[src/rtl/hint_banner_ctrl.sv]
// Hint-banner motion sequencer: slides a 224x28 banner in from below, holds, blinks,
// then slides it back out. All motion and counting advance only on frame_tick.
module hint_banner_ctrl #(
   parameter int unsigned CENTER_X     = 208,
   parameter int unsigned START_Y      = 480,
   parameter int unsigned TARGET_Y     = 226,
   parameter int unsigned STEP         = 8,
   parameter int unsigned HOLD_FRAMES  = 120,
   parameter int unsigned BLINK_FRAMES = 48,
   parameter int unsigned BLINK_PERIOD = 8
) (
   input  logic       clk,
   input  logic       rst,
   input  logic       frame_tick,
   input  logic       trigger,
   input  logic       dismiss,
   output logic [9:0] posx,
   output logic [8:0] posy,
   output logic       isplay,
   output logic       busy,
   output logic       done
);

   localparam logic [2:0] ST_IDLE      = 3'd0;
   localparam logic [2:0] ST_SLIDE_IN  = 3'd1;
   localparam logic [2:0] ST_HOLD      = 3'd2;
   localparam logic [2:0] ST_BLINK     = 3'd3;
   localparam logic [2:0] ST_SLIDE_OUT = 3'd4;

   localparam logic [9:0] POSX_C     = 10'(CENTER_X);
   localparam logic [8:0] START_C    = 9'(START_Y);
   localparam logic [8:0] TARGET_C   = 9'(TARGET_Y);
   localparam logic [8:0] STEP_C     = 9'(STEP);
   localparam logic [9:0] START_W    = 10'(START_Y);
   localparam logic [9:0] STEP_W     = 10'(STEP);
   localparam logic [9:0] IN_LIMIT   = 10'(TARGET_Y + STEP);
   localparam logic [7:0] HOLD_LAST  = 8'(HOLD_FRAMES - 1);
   localparam logic [7:0] BLINK_LAST = 8'(BLINK_FRAMES);
   localparam logic [7:0] PERIOD_C   = 8'(BLINK_PERIOD);

   logic [2:0] state_q, state_d;
   logic [7:0] hold_cnt_q, hold_cnt_d;
   logic [7:0] blink_cnt_q, blink_cnt_d;
   logic [7:0] phase_q, phase_d;
   logic [8:0] posy_d;
   logic       isplay_d;
   logic       done_d;

   always_comb begin
      state_d     = state_q;
      hold_cnt_d  = hold_cnt_q;
      blink_cnt_d = blink_cnt_q;
      phase_d     = phase_q;
      posy_d      = posy;
      isplay_d    = isplay;
      done_d      = 1'b0;

      case (state_q)
         ST_IDLE: begin
            // Trigger beats dismiss here; a same-cycle tick causes no motion.
            if (trigger) begin
               state_d  = ST_SLIDE_IN;
               posy_d   = START_C;
               isplay_d = 1'b1;
            end
         end

         ST_SLIDE_IN: begin
            if (dismiss) begin
               state_d  = ST_SLIDE_OUT;
               isplay_d = 1'b1;
            end else if (frame_tick) begin
               // Widened compare so the step never underflows past the target.
               if ({1'b0, posy} <= IN_LIMIT) begin
                  posy_d     = TARGET_C;
                  state_d    = ST_HOLD;
                  hold_cnt_d = 8'd0;
               end else begin
                  posy_d = posy - STEP_C;
               end
            end
         end

         ST_HOLD: begin
            if (dismiss) begin
               state_d  = ST_SLIDE_OUT;
               isplay_d = 1'b1;
            end else if (trigger) begin
               hold_cnt_d = 8'd0;
               isplay_d   = 1'b1;
            end else if (frame_tick) begin
               hold_cnt_d = hold_cnt_q + 8'd1;
               if (hold_cnt_q == HOLD_LAST) begin
                  state_d     = ST_BLINK;
                  blink_cnt_d = 8'd0;
                  phase_d     = 8'd0;
                  isplay_d    = 1'b1;
               end
            end
         end

         ST_BLINK: begin
            if (dismiss) begin
               state_d  = ST_SLIDE_OUT;
               isplay_d = 1'b1;
            end else if (trigger) begin
               state_d    = ST_HOLD;
               hold_cnt_d = 8'd0;
               isplay_d   = 1'b1;
            end else if (frame_tick) begin
               blink_cnt_d = blink_cnt_q + 8'd1;
               phase_d     = phase_q + 8'd1;
               // End of blink phase wins over a coincident toggle.
               if (blink_cnt_d == BLINK_LAST) begin
                  state_d  = ST_SLIDE_OUT;
                  isplay_d = 1'b1;
               end else if (phase_d == PERIOD_C) begin
                  isplay_d = ~isplay;
                  phase_d  = 8'd0;
               end
            end
         end

         ST_SLIDE_OUT: begin
            // Dismiss has nothing to do here but still outranks a trigger.
            if (trigger && !dismiss) begin
               state_d  = ST_SLIDE_IN;
               isplay_d = 1'b1;
            end else if (frame_tick) begin
               if (({1'b0, posy} + STEP_W) >= START_W) begin
                  posy_d   = START_C;
                  state_d  = ST_IDLE;
                  isplay_d = 1'b0;
                  done_d   = 1'b1;
               end else begin
                  posy_d = posy + STEP_C;
               end
            end
         end

         default: begin
            state_d  = ST_IDLE;
            posy_d   = START_C;
            isplay_d = 1'b0;
         end
      endcase
   end

   always_ff @(posedge clk) begin
      if (rst) begin
         state_q     <= ST_IDLE;
         hold_cnt_q  <= 8'd0;
         blink_cnt_q <= 8'd0;
         phase_q     <= 8'd0;
         posx        <= POSX_C;
         posy        <= START_C;
         isplay      <= 1'b0;
         busy        <= 1'b0;
         done        <= 1'b0;
      end else begin
         state_q     <= state_d;
         hold_cnt_q  <= hold_cnt_d;
         blink_cnt_q <= blink_cnt_d;
         phase_q     <= phase_d;
         posx        <= POSX_C;
         posy        <= posy_d;
         isplay      <= isplay_d;
         busy        <= (state_d != ST_IDLE);
         done        <= done_d;
      end
   end

endmodule

[config.mk]
export PLATFORM = asap7
export DESIGN_NAME = hint_banner_ctrl
export DESIGN_NICKNAME = d
export VERILOG_FILES = /design/src/rtl/hint_banner_ctrl.sv
export SDC_FILE = /design/constraint.sdc
export NUM_CORES = 1
export LEC_CHECK = 0
export BUFFER_PORTS_ARGS = -buffer_cell BUFx4_ASAP7_75t_R
export CAP_MARGIN = 0
export CORE_MARGIN = 1
export CORE_UTILIZATION = 46
export CORNER = TC
export DETAILED_ROUTE_END_ITERATION = 7
export GPL_TIMING_DRIVEN = 0
export PLACE_DENSITY = 0.69
export SLEW_MARGIN = 10
export SYNTH_ARGS = -nofsm -noshare
export SYNTH_HDL_FRONTEND = slang
export SYNTH_SLANG_ARGS = --single-unit
export TNS_END_PERCENT = 100
[constraint.sdc]
# times in ps, capacitances in fF
create_clock -name clk -period 273 [get_ports clk]
set_input_delay 54.6 -clock clk [delete_from_list [all_inputs] [get_ports clk]]
set_output_delay 54.6 -clock clk [all_outputs]
set_load 2 [all_outputs]
Word-level counts from Yosys, hierarchy flattened
Index checks and enable logic that the tools add are counted.
{ "totals": {"in_bits": 5, "regBits": 39} }
{ "op_classes": {"n_eq_ne": 29, "reduce_logical": 12, "magnitude_cmp": 2, "n_bitwise": 4, "n_addsub": 6, "mux": 63} }
{ "op_table": {"columns": ["operator", "n"], "rows": [
  ["two-way mux 8 bit", 20],
  ["two-way mux 9 bit", 7],
  ["two-way mux 3 bit", 15],
  ["case mux 9 bit (4 select lines)", 1],
  ["case mux 8 bit (2 select lines)", 2],
  ["inequality test 2 bit (second input constant)", 15],
  ["adder 8 x 1 -> 8 bit (second input constant)", 3],
  ["case mux 8 bit (3 select lines)", 1],
  ["AND reduction 8 bit", 3],
  ["two-way mux 1 bit", 15],
  ["case mux 3 bit (5 select lines)", 1],
  ["inequality test 4 bit (second input constant)", 3],
  ["adder 9 x 4 -> 10 bit (second input constant)", 1],
  [">= comparator 10 x 9 -> 1 bit (second input constant)", 1],
  ["adder 9 x 4 -> 9 bit (second input constant)", 1],
  ["less-or-equal comparator 9 x 8 -> 1 bit (second input constant)", 1],
  ["inequality test 3 bit (second input constant)", 3],
  ["subtractor 9 x 4 -> 9 bit (second input constant)", 1],
  ["== test 8 x 4 -> 1 bit (second input constant)", 1],
  ["== test 8 x 6 -> 1 bit (second input constant)", 1],
  ["== test 8 x 7 -> 1 bit (second input constant)", 1],
  ["== test 3 x 2 -> 1 bit (second input constant)", 2],
  ["AND reduction 6 bit", 1],
  ["nonzero test 3 bit", 2],
  ["other kinds (11)", 14]
]} }

Logic depth before layout (Yosys ltp)
Gate-level depths: netlist of run 1.
{ "depth": {"depth_word": 8, "ltp_mapped": 7, "depth_no_buf": 5} }

Worst setup path before layout of run 1
OpenSTA, ideal clock, no wires.
{ "synth_timing": {"kind": "reg2reg", "startpoint": "reg state_q[1]", "endpoint": "reg phase_q[2]", "t_arrival_ps": 262.3, "required_time_ps": 251.4, "stages_incl_launch_ff": 8, "n_path_buf": 2, "setup_slack_ps": -10.9, "setup_ps": 21.6, "cell_sequence": "DFFHQNx1 > BUFx4f > INVx1 > AND4x1 > NAND2x1 > BUFx2 > OR4x1 > AOI21x1"} }
{ "synth_via": {"elab_chain_cells": 3} }
{ "synth_rtl": {"columns": ["element", "line_no", "rtl"], "rows": [
  ["start, declared", "41", "logic [2:0] state_q, state_d;"],
  ["start signal, assigned", "161", "state_q <= state_d;"],
  ["== test 3 x 2 -> 1 bit", "58", "case (state_q)"],
  ["inequality test 2 bit (no source line) / nonzero test 2 bit (equally long branches)", null, null],
  ["AND reduction 8 bit (no source line)", null, null],
  ["end signal, assigned", "164", "phase_q <= phase_d;"],
  ["end, declared", "44", "logic [7:0] phase_q, phase_d;"]
]} }
Several ways; a longest one is shown, not always the timed one.
A chain may end at the register's enable or synchronous reset.

Worst setup path in the final report of run 1
{ "layout_timing": {"startpoint": "reg blink_cnt_q[0]", "endpoint": "reg busy"} }
{ "layout_via": {"elab_chain_cells": 8} }
{ "layout_rtl": {"columns": ["element", "line_no", "rtl"], "rows": [
  ["start, declared", "43", "logic [7:0] blink_cnt_q, blink_cnt_d;"],
  ["start signal, assigned", "163", "blink_cnt_q <= blink_cnt_d;"],
  ["adder 8 x 1 -> 8 bit", "111", "blink_cnt_d = blink_cnt_q + 8'd1;"],
  ["== test 8 x 6 -> 1 bit", "114", "if (blink_cnt_d == BLINK_LAST) begin"],
  ["two-way mux 3 bit", "114", null],
  ["two-way mux 3 bit", "110", "end else if (frame_tick) begin"],
  ["two-way mux 3 bit", "106", "end else if (trigger) begin"],
  ["two-way mux 3 bit", "103", "if (dismiss) begin"],
  ["case mux 3 bit (5 select lines)", "58", null],
  ["nonzero test 3 bit", "168", "busy <= (state_d != ST_IDLE);"],
  ["end signal, assigned", "168", null],
  ["end, declared", "20", "output logic busy,"]
]} }
No other way between the ends.

==> out/results.md, run 1 <==
| Quantity | This run | Unit |
|---|---|---|
| Status | finished with violations | - |
| Violations in the final reports | setup timing | - |
| Die area | 126.5 | sq um |
| Clk root buf | BUFx2_ASAP7_75t_R | - |
| Clock slew seen by the registers of the worst setup and hold paths | 40 | ps |
| Total number of yosys warnings | 1 | - |
| Vertical die dimension | 11.25 | microns |
| Total vias in the final route | 3196 | - |
| Cell area after synthesis | 39.32 | sq um |
| Data required time at the worst endpoint | 328 | ps |
| Vias per inst | 7.086 | - |
| Static power due to leakage | 46.27 | nW |
| Critical R2R Capture | busy$_SDFF_PP0_ | - |
| Worst path setup slack after routing | -0.2576 | ps |
| Element type at the critical path start | flip-flop | - |
| Main flop type after synthesis | DFFHQNx1_ASAP7_75t_R | - |
| Total I/O pin count | 27 | - |
| FF/Latch Area | 10.80 | sq um |
| Wire length per cell after detailed routing | 1.843 | microns |
| Sw Ratio | 30.20 | % |
| H-tree levels | 2 | - |
| Clock tree from TritonCTS | built | - |
| Share of cells above drive strength 1 | 36.88 | % |
| Clock buffers created by TritonCTS | 5 | - |
| Max-cap violation count | 0 | - |
| Sum of net half-perimeters after detailed placement | 579.3 | microns |
| Place WS | -39.44 | ps |
| Wire length on M2 | 326 | microns |
| Setup TNS Final | -0.2576 | ps |
| Yosys top cell area share | 27.44 | % |
| Setup-violating endpoint count in the final report | 1 | - |
| Dominant cells by area after synthesis | DFFHQNx1_ASAP7_75t_R, BUFx2_ASAP7_75t_R, NAND2x1_ASAP7_75t_R, OAI21x1_ASAP7_75t_R, AND3x1_ASAP7_75t_R | - |
| Antenna diode instance count | 0 | - |
| Drt initial violations | 71 | - |
| Synth Register Bits | 37 | - |
| Endpoint of the most critical setup path | busy$_SDFF_PP0_ | - |
| GR Overflow Total | 0 | - |
| Max-slew headroom at the worst pin | 76.08 | % |
| Type of the setup path with the least slack | reg2reg | - |
| GP Congestion | 0.5770 | - |
| Total Nets Final | 389 | - |
| Switching pwr | 0.1083 | mW |
| Critical path capture point type | flip-flop | - |
| Part of the power in the clock network | 28.2 | % |
| Effective utilization at floorplan | 48.07 | % |
| R2r setup slk | -0.3 | ps |
| Vias in the first global route | 2788 | - |
| Crit path max fanout | 7 | - |
| Setup skew after layout | 6.313 | ps |
| Total Wirelength | 831 | microns |
| Power consumption | 0.3586 | mW |
| RSZ-0062 raised after global routing | yes | - |
| Number of remaining DRC errors | 0 | - |
| TritonCTS sink count | 37 | - |
| Number of nets with antenna violations after routing | 0 | - |
| Routed M3 length | 403 | microns |
| Worst-margin pin slew | 76.53 | ps |
| M4 wire len | 84 | microns |
| Worst Reg2Reg Path Length in Cells | 6 | - |
| Worst hold-check slack | 28.04 | ps |
| Area Growth Syn to Fin | 18.21 | % |
| Library cell with the highest instance count after synthesis | DFFHQNx1_ASAP7_75t_R | - |
| Fin. Hold Viols | 0 | - |
| Worst VDD drop | 0.002638 | V |
| Internal power | 0.2502 | mW |
| Die boundary width | 11.25 | microns |
| Top cell types by occurrence after synthesis | DFFHQNx1_ASAP7_75t_R, INVx1_ASAP7_75t_R, BUFx2_ASAP7_75t_R | - |
| Synth cell types | 39 | - |
| Final Max Tran Viols | 0 | - |
| Fmax | 3660 | MHz |
| Sequential group share of total power | 46.2 | % |
| Standard-cell row count | 33 | - |
| Maximum number of buffers from clock root to sink | 2 | - |
| Critical register-to-register path startpoint | blink_cnt_q[0]$_SDFFE_PP0P_ | - |
| Total global routing track utilization | 8.067 | % |
| Cell taking the most area after synthesis | DFFHQNx1_ASAP7_75t_R | - |
| Final critical delay including setup and external delays | 273.3 | ps |
| Hold Path Class | in2reg | - |
| Area of the multi-input gates | 24.41 | sq um |
| Pwr per Cell Area | 7714 | mW/mm^2 |
| 1st-pass router iterations | 4 | - |
| Clock latency at the later pin of the worst-skew pair | 56 | ps |
| Total of buffers placed on input and output ports | 12 | - |
| FFs w/ async S/R, synth | 0 | % |
| Core Box Area | 81.79 | sq um |
| Average cell area after synthesis | 0.1188 | sq um |
| Maximum number of pins on one net before global-route repair | 13 | - |
| Post-synthesis sequential area ratio | 27.44 | % |
| Startpoint of the most critical setup path | blink_cnt_q[0]$_SDFFE_PP0P_ | - |
| Wire length of the first global-routing pass | 1.317 | mm |
| Critical path data arrival time | 329 | ps |
| Cells after synthesis | 331 | - |
| Portion of the clock cycle consumed by the worst path in the final layout | 100.1 | % |
| Count of fill cells added during filler insertion | 458 | - |
| Part of the power in combinational logic | 25.6 | % |
[power groups by stage]
stage / clock (mW) / sequential, mW / combinational, mW
6_report: 0.101 / 0.166 / 0.0918
4_1_cts: 0.104 / 0.166 / 0.0857
5_1_grt: 0.107 / 0.166 / 0.0961
3_5_place_dp: 0 / 0.173 / 0.0817
3_3_place_gp: 0 / 0.173 / 0.0815
2_1_floorplan: 0 / 0.173 / 0.0684
[worst max-delay path, cell delays in order, from the launching register on]
cell,delay (ps)
DFFHQNx1_ASAP7_75t_R,60
BUFx6f_ASAP7_75t_R,24
OR4x2_ASAP7_75t_R,51
OR5x1_ASAP7_75t_R,53
OR3x1_ASAP7_75t_R,33
AO21x2_ASAP7_75t_R,26
AO211x2_ASAP7_75t_R,23
[repair_timing]
action,4_1_cts,5_1_grt
setup buffers,8,16
hold buffers,0,0
setup endpoints to repair,24,24
pin swaps,3,7
gates resized for setup,6,15
gates cloned,0,1
[through the flow]
stage / area [sq um] / utilization [%] / std cells
2_1_floorplan: 39.82 / - / 341
3_3_place_gp: 42.97 / 52.53 / 419
3_5_place_dp: 42.97 / 52.53 / 419
4_1_cts: 44.63 / 54.56 / 435
5_1_grt: 46.48 / 56.83 / 451
6_report: 46.48 / 56.83 / 451
[logic make-up after synthesis]
logic type	after synthesis	synth area share (%)
AOI/OAI and AO/OA	96	31.22
xor gates and xnor gates	2	0.8157
buffers and inverters	70	10.75
DFF	37	27.44
other	2	0.2225
and+or+nand+nor	124	29.55
[placed cells by master (no fill, tap or decap), drive strengths merged]
master,Yosys,final
INV,36,37
AO33,2,2
BUF,34,77
AO31,1,1
AO211,5,5
OAI21,15,15
OA21,11,11
AO221,3,3
AO32,4,4
AOI221,3,3
AOI211,4,4
AO21,17,17
AOI21,12,12
AND2,9,9
DFFHQN,37,37
OR2,9,9
AND3,19,19
NOR2,11,11
AND4,10,10
OR3,19,19
NAND2,22,22
NOR3,3,3
OA221,1,1
XNOR2,2,2
AOI22,1,1
OR5,4,4
TIEHI,1,3
TIELO,1,9
OA31,2,2
OA211,14,14
AND5,1,1
OR4,17,17
OAI22,1,1
[per-layer routing]
metal | global-route usage [%] | vias up | part of all wire, %
M7 | 0 | - | 0
M6 | 0 | 0 | 0
M5 | 1.542 | 0 | 2.0
M4 | 2.873 | 23 | 10
M3 | 15.32 | 205 | 48
M2 | 19.56 | 1692 | 39
M1 | - | 1276 | -
[sequential cells by signal (all words and copies together), names as in the netlist]
name	cells
blink_cnt_q	8
hold_cnt_q	8
phase_q	8
posy	7
state_q	3
busy	1
done	1
isplay	1
[worst min path at each step]
stage,to,slack (ps),startpoint,cells past startpoint
finish,blink_cnt_q[3]$_SDFFE_PP0P_,28,rst,2
global route,blink_cnt_q[3]$_SDFFE_PP0P_,29,rst,2
CTS,blink_cnt_q[3]$_SDFFE_PP0P_,28,rst,2
detailed placement,blink_cnt_q[3]$_SDFFE_PP0P_,58,blink_cnt_q[3]$_SDFFE_PP0P_,1
global placement,blink_cnt_q[3]$_SDFFE_PP0P_,57,blink_cnt_q[3]$_SDFFE_PP0P_,1
floorplan,blink_cnt_q[3]$_SDFFE_PP0P_,55,blink_cnt_q[3]$_SDFFE_PP0P_,1
[final cells by class]
class                      count  area share [%]
inverter                      36           3.639
multi-input combinational    222           52.51
sequential                    37           23.24
timing repair buffer          37           7.309
tie                           12           1.129
tap                           66           4.141
clock buffer                   7           1.474
clock inverter                 1          0.2196
buffer                        33           6.336
Note: power is estimated with default switching activity, not from simulation.
==> run 2: changes to the inputs <==
Settings changed: CORE_ASPECT_RATIO set to 1.4.
==> out/results.md, run 2 (synthesis results as in run 1) <==
| Quantity | This run | Unit | Change |
|---|---|---|---|
| Portion of the clock cycle consumed by the worst path in the final layout | 99.20 | % | -0.89 points |
| Routed M3 length | 452 | microns | +12% |
| Clock tree from TritonCTS | built | - |  |
| Switching pwr | 0.1038 | mW | -4.1% |
| Data required time at the worst endpoint | 329 | ps | about the same |
| Wire length on M2 | 285 | microns | -13% |
| Part of the power in the clock network | 28.2 | % | about the same |
| 1st-pass router iterations | 4 | - | unchanged |
| Total Wirelength | 816 | microns | -1.8% |
| Number of nets with antenna violations after routing | 0 | - | unchanged |
| Status | finished, final reports clean | - |  |
| Share of cells above drive strength 1 | 34.95 | % | -1.9 points |
| Die boundary width | 9.814 | microns | -13% |
| Total of buffers placed on input and output ports | 12 | - | unchanged |
| Sequential group share of total power | 47.1 | % | +0.9 points |
| Setup skew after layout | 3.661 | ps | -2.652 ps |
| Clock latency at the later pin of the worst-skew pair | 57 | ps | about the same |
| Crit path max fanout | 8 | - | +1 |
| RSZ-0062 raised after global routing | yes | - |  |
| Number of remaining DRC errors | 0 | - | unchanged |
| H-tree levels | 2 | - | unchanged |
| Standard-cell row count | 40 | - | +21% |
| Vias per inst | 6.969 | - | -1.7% |
| Setup TNS Final | 0 | ps | +0.2576 ps |
| Internal power | 0.2492 | mW | -0.43% |
| Maximum number of buffers from clock root to sink | 2 | - | unchanged |
| M3 Track Usage GR | 18.66 | % | +3.3 points |
| Drt initial violations | 95 | - | +34% |
| Core Box Area | 83.98 | sq um | +2.7% |
| Fin. Hold Viols | 0 | - | unchanged |
| TritonCTS sink count | 37 | - | unchanged |
| Final Max Tran Viols | 0 | - | unchanged |
| Vertical die dimension | 12.94 | microns | +15% |
| Antenna diode instance count | 0 | - | unchanged |
| Element type at the critical path start | flip-flop | - |  |
| Wire length per cell after detailed routing | 1.805 | microns | -2.0% |
| Number of hold buffers added after cts | 0 | - | unchanged |
| Pwr per Cell Area | 7728 | mW/mm^2 | +0.17% |
| Vias in the first global route | 2890 | - | +3.7% |
| Cell count after placement | 433 | - | +3.3% |
| Total global routing track utilization | 8.170 | % | +0.10 points |
| Biggest registers after layout | blink_cnt_q x8, hold_cnt_q x8, phase_q x8 | - |  |
| Sum of net half-perimeters after detailed placement | 589.9 | microns | +1.8% |
| Count of placed standard cells in the final layout, fillers left out | 452 | - | +0.22% |
| Part of the power in combinational logic | 24.7 | % | -0.9 points |
| Type of the setup path with the least slack | reg2reg | - |  |
| Wire length of the first global-routing pass | 1.341 | mm | +1.8% |
| GR Overflow Total | 0 | - | unchanged |
| Commonest non-fill, non-tap cells in the layout | DFFHQNx1_ASAP7_75t_R, INVx1_ASAP7_75t_R, BUFx2_ASAP7_75t_R | - |  |
| Sw Ratio | 29.41 | % | -0.79 points |
| Maximum number of pins on one net before global-route repair | 12 | - | -1 |
| Critical path data arrival time | 326 | ps | -2 ps |
| Max-cap violation count | 0 | - | unchanged |
| GP Congestion | 0.5410 | - | -6.2% |
| M4 wire len | 45 | microns | -46% |
| Worst VDD drop | 0.003160 | V | +20% |
| Power consumption | 0.3530 | mW | -1.6% |
| R2r setup slk | 2 | ps | +2 ps |
| Most common cell after layout, fill and taps aside | DFFHQNx1_ASAP7_75t_R | - |  |
| Total I/O pin count | 27 | - | unchanged |
| Worst path setup slack after routing | 2.177 | ps | +2.435 ps |
| Critical path capture point type | flip-flop | - |  |
| Setup-violating endpoint count in the final report | 0 | - | -1 |
| Share of the core filled with cells in the final layout | 54.39 | % | -2.4 points |
| Worst-margin pin slew | 75.51 | ps | -1.021 ps |
| Max-slew headroom at the worst pin | 76.40 | % | +0.32 points |
| Layer with the highest usage after global routing | M3 | - |  |
| Total vias in the final route | 3150 | - | -1.4% |
| Place WS | -40.16 | ps | -0.7196 ps |
| Fraction of M2 tracks used by global routing | 16.04 | % | -3.5 points |
| Static power due to leakage | 43.72 | nW | -5.5% |
| Clock slew seen by the registers of the worst setup and hold paths | 23 | ps | -17 ps |
| Total Nets Final | 376 | - | -3.3% |
| Fmax | 3692 | MHz | +0.90% |
| Clk root buf | BUFx4_ASAP7_75t_R | - |  |
| Die area | 127.0 | sq um | +0.43% |
| Hold Path Class | in2reg | - |  |
| GR M4 Demand/Resource | 1.641 | % | -1.2 points |
| Clock buffers created by TritonCTS | 5 | - | unchanged |
| Final critical delay including setup and external delays | 270.8 | ps | -2.435 ps |
| Effective utilization at floorplan | 46.82 | % | -1.3 points |
| Area Growth Syn to Fin | 16.17 | % |  |
[run 2: critical path, cell delays in order, from the launching register on]
cell	delay, ps
DFFHQNx1_ASAP7_75t_R	55
BUFx6f_ASAP7_75t_R	25
OR4x2_ASAP7_75t_R	51
OR5x1_ASAP7_75t_R	56
OR3x1_ASAP7_75t_R	33
AO21x2_ASAP7_75t_R	26
AO211x2_ASAP7_75t_R	23
[run 2: what timing repair did]
item,in CTS,in global routing
setup endpoints to repair,21,20
cloned,1,0
setup buffers,9,2
endpoints found under the hold margin,0,0
pin swaps,2,6
gates resized for setup,8,10
[run 2: final cells by class]
class / count / area [sq um]
multi-input combinational: 222 / 24.45
tie: 12 / 0.5249
tap: 80 / 2.333
clock buffer: 7 / 0.6998
sequential: 37 / 10.80
clock inverter: 1 / 0.07290
fill: 469 / 38.30
timing repair buffer: 24 / 2.318
buffer: 33 / 2.799
inverter: 36 / 1.677
[run 2: worst paths after layout]
path | start | end | depth (start not counted)
worst max-delay path | blink_cnt_q[0]$_SDFFE_PP0P_ | busy$_SDFF_PP0_ | 6
worst min-delay path | rst | phase_q[3]$_SDFFE_PP0P_ | 2
worst max register to register | blink_cnt_q[0]$_SDFFE_PP0P_ | busy$_SDFF_PP0_ | 6
worst min register to register | blink_cnt_q[3]$_SDFFE_PP0P_ | blink_cnt_q[3]$_SDFFE_PP0P_ | 1
[run 2: metrics by stage]
stage | area [sq um] | hold slack (ps)
after floorplan | 39.82 | 55.37
after global placement | 43.38 | 57.83
after detailed placement | 43.38 | 59.37
after CTS | 45.31 | 33.33
after global routing | 45.68 | 34.53
final | 45.68 | 32.74
[run 2: layer usage]
layer / up-vias / part of all wire [%]
M1: 1250 / -
M2: 1711 / 35
M3: 150 / 55
M4: 39 / 5.5
M5: 0 / 3.9
M6: 0 / 0
M7: - / 0
[run 2: power groups by stage]
stage / logic (mW) / clock network (mW) / registers [mW]
floorplan: 0.0684 / 0 / 0.173
global placement: 0.0815 / 0 / 0.173
detailed placement: 0.0818 / 0 / 0.173
CTS: 0.0858 / 0.102 / 0.166
global route: 0.0912 / 0.108 / 0.166
finish: 0.0873 / 0.0995 / 0.166
